`src/rtl/note_if.sv`:
```
// note_if: note handshake between the song reader (master) and the
// note player (slave).
//   new_note : one-cycle load strobe, reader -> player
//   note     : 6-bit note index, 0 means rest
//   duration : 6-bit length in beats
//   note_done: one-cycle completion pulse, player -> reader
interface note_if;
  logic       new_note;
  logic [5:0] note;
  logic [5:0] duration;
  logic       note_done;

  modport master (output new_note, note, duration, input note_done);
  modport slave  (input new_note, note, duration, output note_done);
endinterface

```
`src/rtl/note_player.sv`:
```
// note_player: holds a note for its duration in beats while advancing a
// phase accumulator for the sine path, then pulses note_done.
//   clk, reset           : clock, synchronous active-high reset
//   play                 : run enable; low freezes beat count and phase
//   beat                 : one-cycle beat tick
//   generate_next_sample : one-cycle sample-rate strobe
//   step_size            : phase increment from the frequency ROM
//   cur_note             : latched note, frequency ROM address
//   phase                : 22-bit phase accumulator
//   playing              : in PLAY with play high
//   rd                   : note handshake with the song reader
module note_player (
  input  logic        clk,
  input  logic        reset,
  input  logic        play,
  input  logic        beat,
  input  logic        generate_next_sample,
  input  logic [19:0] step_size,
  output logic [5:0]  cur_note,
  output logic [21:0] phase,
  output logic        playing,
  note_if.slave       rd
);
  typedef enum logic [1:0] {IDLE, PLAY, DONE} state_t;

  state_t      state_q, state_d;
  logic [5:0]  cur_note_q, cur_note_d;
  logic [5:0]  beats_q, beats_d;
  logic [21:0] phase_q, phase_d;

  always_ff @(posedge clk) begin
    if (reset) begin
      state_q    <= IDLE;
      cur_note_q <= 6'd0;
      beats_q    <= 6'd0;
      phase_q    <= 22'd0;
    end else begin
      state_q    <= state_d;
      cur_note_q <= cur_note_d;
      beats_q    <= beats_d;
      phase_q    <= phase_d;
    end
  end

  always_comb begin
    state_d    = state_q;
    cur_note_d = cur_note_q;
    beats_d    = beats_q;
    phase_d    = phase_q;
    // A load is honoured in every state; it also preempts a playing note
    // and swallows a coincident beat.
    if (rd.new_note) begin
      cur_note_d = rd.note;
      beats_d    = rd.duration;
      phase_d    = 22'd0;
      state_d    = (rd.duration == 6'd0) ? DONE : PLAY;
    end else begin
      case (state_q)
        PLAY: begin
          if (play) begin
            if (beat) begin
              beats_d = beats_q - 6'd1;
              if (beats_q == 6'd1) state_d = DONE;
            end
            // Rests keep phase at 0 so the sine output stays quiet.
            if (generate_next_sample && cur_note_q != 6'd0)
              phase_d = phase_q + {2'b00, step_size};
          end
        end
        DONE:    state_d = IDLE;
        default: state_d = IDLE;
      endcase
    end
  end

  assign cur_note     = cur_note_q;
  assign phase        = phase_q;
  assign playing      = (state_q == PLAY) && play;
  assign rd.note_done = (state_q == DONE);
endmodule
```
`src/flat_wrapper.sv`:
```
// flat-port wrapper written by rule: the top's interface ports become plain ports
module note_player_flat 
  (clk, reset, play, beat, generate_next_sample, step_size, cur_note, phase, playing, rd_new_note, rd_note, rd_duration, rd_note_done);
  note_if rd_i ();
  input  logic clk;
  input  logic reset;
  input  logic play;
  input  logic beat;
  input  logic generate_next_sample;
  input  logic [19:0] step_size;
  output logic [5:0] cur_note;
  output logic [21:0] phase;
  output logic playing;
  input wire logic [$bits(rd_i.new_note)-1:0] rd_new_note;
  input wire logic [$bits(rd_i.note)-1:0] rd_note;
  input wire logic [$bits(rd_i.duration)-1:0] rd_duration;
  output wire logic [$bits(rd_i.note_done)-1:0] rd_note_done;
  assign rd_i.new_note = rd_new_note;
  assign rd_i.note = rd_note;
  assign rd_i.duration = rd_duration;
  assign rd_note_done = rd_i.note_done;
  note_player u_core (.clk(clk), .reset(reset), .play(play), .beat(beat), .generate_next_sample(generate_next_sample), .step_size(step_size), .cur_note(cur_note), .phase(phase), .playing(playing), .rd(rd_i));
endmodule
```
`config.mk`:
```
export PLATFORM = ihp-sg13g2
export DESIGN_NAME = note_player_flat
export DESIGN_NICKNAME = d
export VERILOG_FILES = /design/src/rtl/note_if.sv /design/src/rtl/note_player.sv /design/src/flat_wrapper.sv
export SDC_FILE = /design/constraint.sdc
export NUM_CORES = 1
export LEC_CHECK = 0
export BUFFER_PORTS_ARGS = -buffer_cell sg13g2_buf_2
export CORE_MARGIN = 20
export CORE_UTILIZATION = 56
export DETAILED_ROUTE_END_ITERATION = 16
export PLACE_DENSITY = 0.9
export SYNTH_ARGS = -nofsm -noshare
export SYNTH_HDL_FRONTEND = slang
export SYNTH_SLANG_ARGS = --single-unit
```
`constraint.sdc`:
```
create_clock -name clk -period 2.1 [get_ports clk]
set_input_delay 0.105 -clock clk [delete_from_list [all_inputs] [get_ports clk]]
set_output_delay 0.105 -clock clk [all_outputs]
set_load 0.01 [all_outputs]
```
==> flow_summary.json <==
{
  "port_buffers": 67,
  "ys_ff_latch": 36,
  "hold_start": "rd_note[2]",
  "antenna_found_initial": 0,
  "ant_nets": 0,
  "crit_path_top_delay_cell": "a221oi_1",
  "yosysSeqAreaShare_pct": 36.5,
  "first_pass_iters": 4,
  "drv_fanout": 0,
  "r2r-start": "u_core.phase[1]$_SDFFE_PP0P_",
  "rows": 23,
  "required_ns": 2.20,
  "yosys.area.top_type_share_pct": 36.5,
  "critPathKind": "reg2reg",
  "fin_crit_ns": 1.93,
  "cts-root-buf": "buf_4",
  "cp_cell_sequence": "a22oi_1 > o21ai_1 > a221oi_1 > nor2_1 > a21oi_1 > nor4_1 > nor4_1 > xor2_1 > nor2_1",
  "grt_max_degree": 9,
  "via_per_inst": 5.90,
  "power_density_nw_per_um2": 245,
  "cp-start-kind": "flop",
  "status": "finished, final reports clean",
  "hold_path_class": "in2reg",
  "cts_made_buffers": 9,
  "drt_iter0_markers": 180,
  "relSlewSlack_pct": 80.9,
  "grt_pass1_wl_um": 16200,
  "max_freq_ghz": 0.518,
  "leakagePower_nw": 163,
  "dieArea_um2": 17700,
  "fin_skew_ns": 0.00661,
  "clkPwrFrac_pct": 22.6,
  "multi_input_area_um2": 2930,
  "grtUsageTotal_pct": 8.04,
  "finish.instance_area_um2": 5850,
  "drc": 0,
  "clockBufferDepth": 2,
  "nWellTaps": 0,
  "ys_top_cells_by_count": "57 x nor2_1, 36 x dfrbpq_1, 27 x a21oi_1, 27 x nand2_1, 19 x o21ai_1",
  "die_w_um": 133,
  "fin_ws_ns": 0.171,
  "maxCapViolations": 0,
  "place_inst": 453,
  "rsz0062_at_grt": "no",
  "placed_area_um2": 5690,
  "switching_power_w": 0.000258,
  "seq_area_um2": 1760,
  "reg2regPathDepth": 9,
  "setup-tns-final_ns": 0,
  "wl_per_cell_um": 22.1,
  "synth.cell_area_um2": 4840,
  "via_count": 2748,
  "dieHeight_um": 133,
  "cts_resized": 0,
  "yosysWarnings": 1,
  "core_um2": 8050,
  "path_clk_slew_ns": 0.04,
  "syn_avg_cell_area_um2": 13.8,
  "yosys.area.top_type": "dfrbpq_1",
  "nets": 502,
  "clk_latency_ns": 0.21,
  "synth_most_common_cell": "nor2_1",
  "finalPower_w": 0.00143,
  "fin_cells": 466,
  "metal4WireLength_um": 580,
  "hold_path_depth": 3,
  "finalWirelength_um": 10300,
  "maxSlewViolCount": 0,
  "dp_slack_ns": 0.225,
  "ctsHoldBuffers": 0,
  "fin_crit_sh_pct": 91.9,
  "postCtsSetupBuffers": 0,
  "critPathMaxFanout": 6,
  "r2r_setup_slack_ns": 0.17,
  "cts_tree": "done",
  "hpwl_um": 8370,
  "place.gp.congestion": 0.518,
  "grt-ovfl-total": 0,
  "htreeDepth": 3,
  "tightest_slew_ns": 0.479,
  "metal2_length_um": 5560,
  "ir_drop_uv": 3390,
  "p_int_w": 0.00118,
  "slowest_delay_ns": 0.43,
  "start_util_pct": 60.1,
  "synth.distinct_cells": 33,
  "n_antenna_cell": 0,
  "boundaryPins": 68,
  "grt_pass1_vias": 2632,
  "arrival_ns": 2.03,
  "wl_metal3_um": 4180,
  "syn_inst": 350,
  "combinationalPowerShare_pct": 10.8,
  "area.growth.synth_to_final_pct": 20.9,
  "setup_viol": 0,
  "synth_area_leaders": "dfrbpq_1 36%, nor2_1 8.6%, xor2_1 5.1%, a21oi_1 5.1%, xnor2_1 4.5%",
  "fillers": 412,
  "synthFlopType": "dfrbpq_1",
  "pwr-share-seq_pct": 66.6,
  "cts.sinks": 36,
  "whs_endpoint": "u_core.cur_note[2]$_SDFFE_PP0P_",
  "timing_hold_violations_final": 0,
  "r2r-end": "u_core.phase[13]$_SDFFE_PP0P_",
  "drive_above_1_share_pct": 17.2,
  "switching_share_pct": 18.0,
  "cp-end-kind": "flop"
}
==> placed cells by master (no fill, tap or decap), drive strengths merged, types with 15 or more instances in the layout <==
| cell | Yosys | routed |
|---|---|---|
| buf | 13 | 90 |
| nor2 | 57 | 57 |
| dfrbpq | 36 | 36 |
| tiehi | 1 | 36 |
| nand2 | 28 | 28 |
| a21oi | 27 | 27 |
| o21ai | 19 | 19 |
| or2 | 17 | 17 |
| xor2 | 17 | 17 |
| nor4 | 17 | 17 |
| nor3 | 16 | 16 |
| xnor2 | 15 | 15 |
==> worst max-delay path: cells and delay by family, from the launching register on <==
family          cells  cell delay (ns)
xor+xnor            1             0.15
compound gates      4             0.88
simple gates        4             0.59
flops               1             0.21
==> cells by family (layout without fill, tap and decap cells) <==
family                    Yosys count  count (layout)  share of synthesized area (%)
muxes                               5               5                           1.91
AOI/OAI and AO/OA                  61              61                           12.6
and+or+nand+nor                   196             196                           36.4
other                               1              36                          0.150
DFF                                36              36                           36.5
buffers and inverters              19             100                           2.89
xor gates and xnor gates           32              32                           9.60
==> cell type report <==
class / count / area share, %
Tie cell: 36 / 4.47
Sequential cell: 36 / 30.2
Clock buffer: 9 / 2.23
Clock inverter: 4 / 0.372
Multi-Input combinational cell: 294 / 50.1
Inverter: 6 / 0.559
Timing Repair Buffer: 81 / 12.1
==> per-layer routing <==
layer | GRT usage [%] | vias to the layer above | part of all wire, %
Metal3 | 11.2 | 103 | 41
Metal1 | - | 1439 | -
Metal5 | 0 | - | 0
Metal2 | 22.1 | 1206 | 54
Metal4 | 0.402 | 0 | 5.6
==> worst max path at each step <==
| stage | startpoint | to | cells after the start |
|---|---|---|---|
| 2_1_floorplan | u_core.phase[1]$_SDFFE_PP0P_ | u_core.phase[19]$_SDFFE_PP0P_ | 9 |
| 3_3_place_gp | u_core.phase[1]$_SDFFE_PP0P_ | u_core.phase[20]$_SDFFE_PP0P_ | 9 |
| 3_5_place_dp | u_core.phase[1]$_SDFFE_PP0P_ | u_core.phase[20]$_SDFFE_PP0P_ | 9 |
| 4_1_cts | u_core.phase[1]$_SDFFE_PP0P_ | u_core.phase[13]$_SDFFE_PP0P_ | 9 |
| 5_1_grt | u_core.phase[1]$_SDFFE_PP0P_ | u_core.phase[13]$_SDFFE_PP0P_ | 9 |
| 6_report | u_core.phase[1]$_SDFFE_PP0P_ | u_core.phase[13]$_SDFFE_PP0P_ | 9 |
==> registers in the layout, indices dropped and copies added, names as in the netlist <==
register and cells:
u_core.phase 22, u_core.beats_q 6, u_core.cur_note 6, u_core.state_q 2
==> stage by stage <==
step	utilization [%]	hold slack [ns]
2_1_floorplan	-	0.158
3_3_place_gp	70.7	0.279
3_5_place_dp	70.7	0.285
4_1_cts	72.6	0.0572
5_1_grt	72.6	0.0556
6_report	72.6	0.0676
==> power groups by stage <==
| stage | sequential (W) | clock, W | combinational (W) |
|---|---|---|---|
| 2_1_floorplan | 0.000966 | 0 | 0.0000895 |
| 3_3_place_gp | 0.000966 | 0 | 0.000145 |
| 3_5_place_dp | 0.000967 | 0 | 0.000151 |
| 4_1_cts | 0.000956 | 0.000333 | 0.000153 |
| 5_1_grt | 0.000956 | 0.000357 | 0.000172 |
| 6_report | 0.000956 | 0.000324 | 0.000155 |
(Power assumes the default switching activity.)
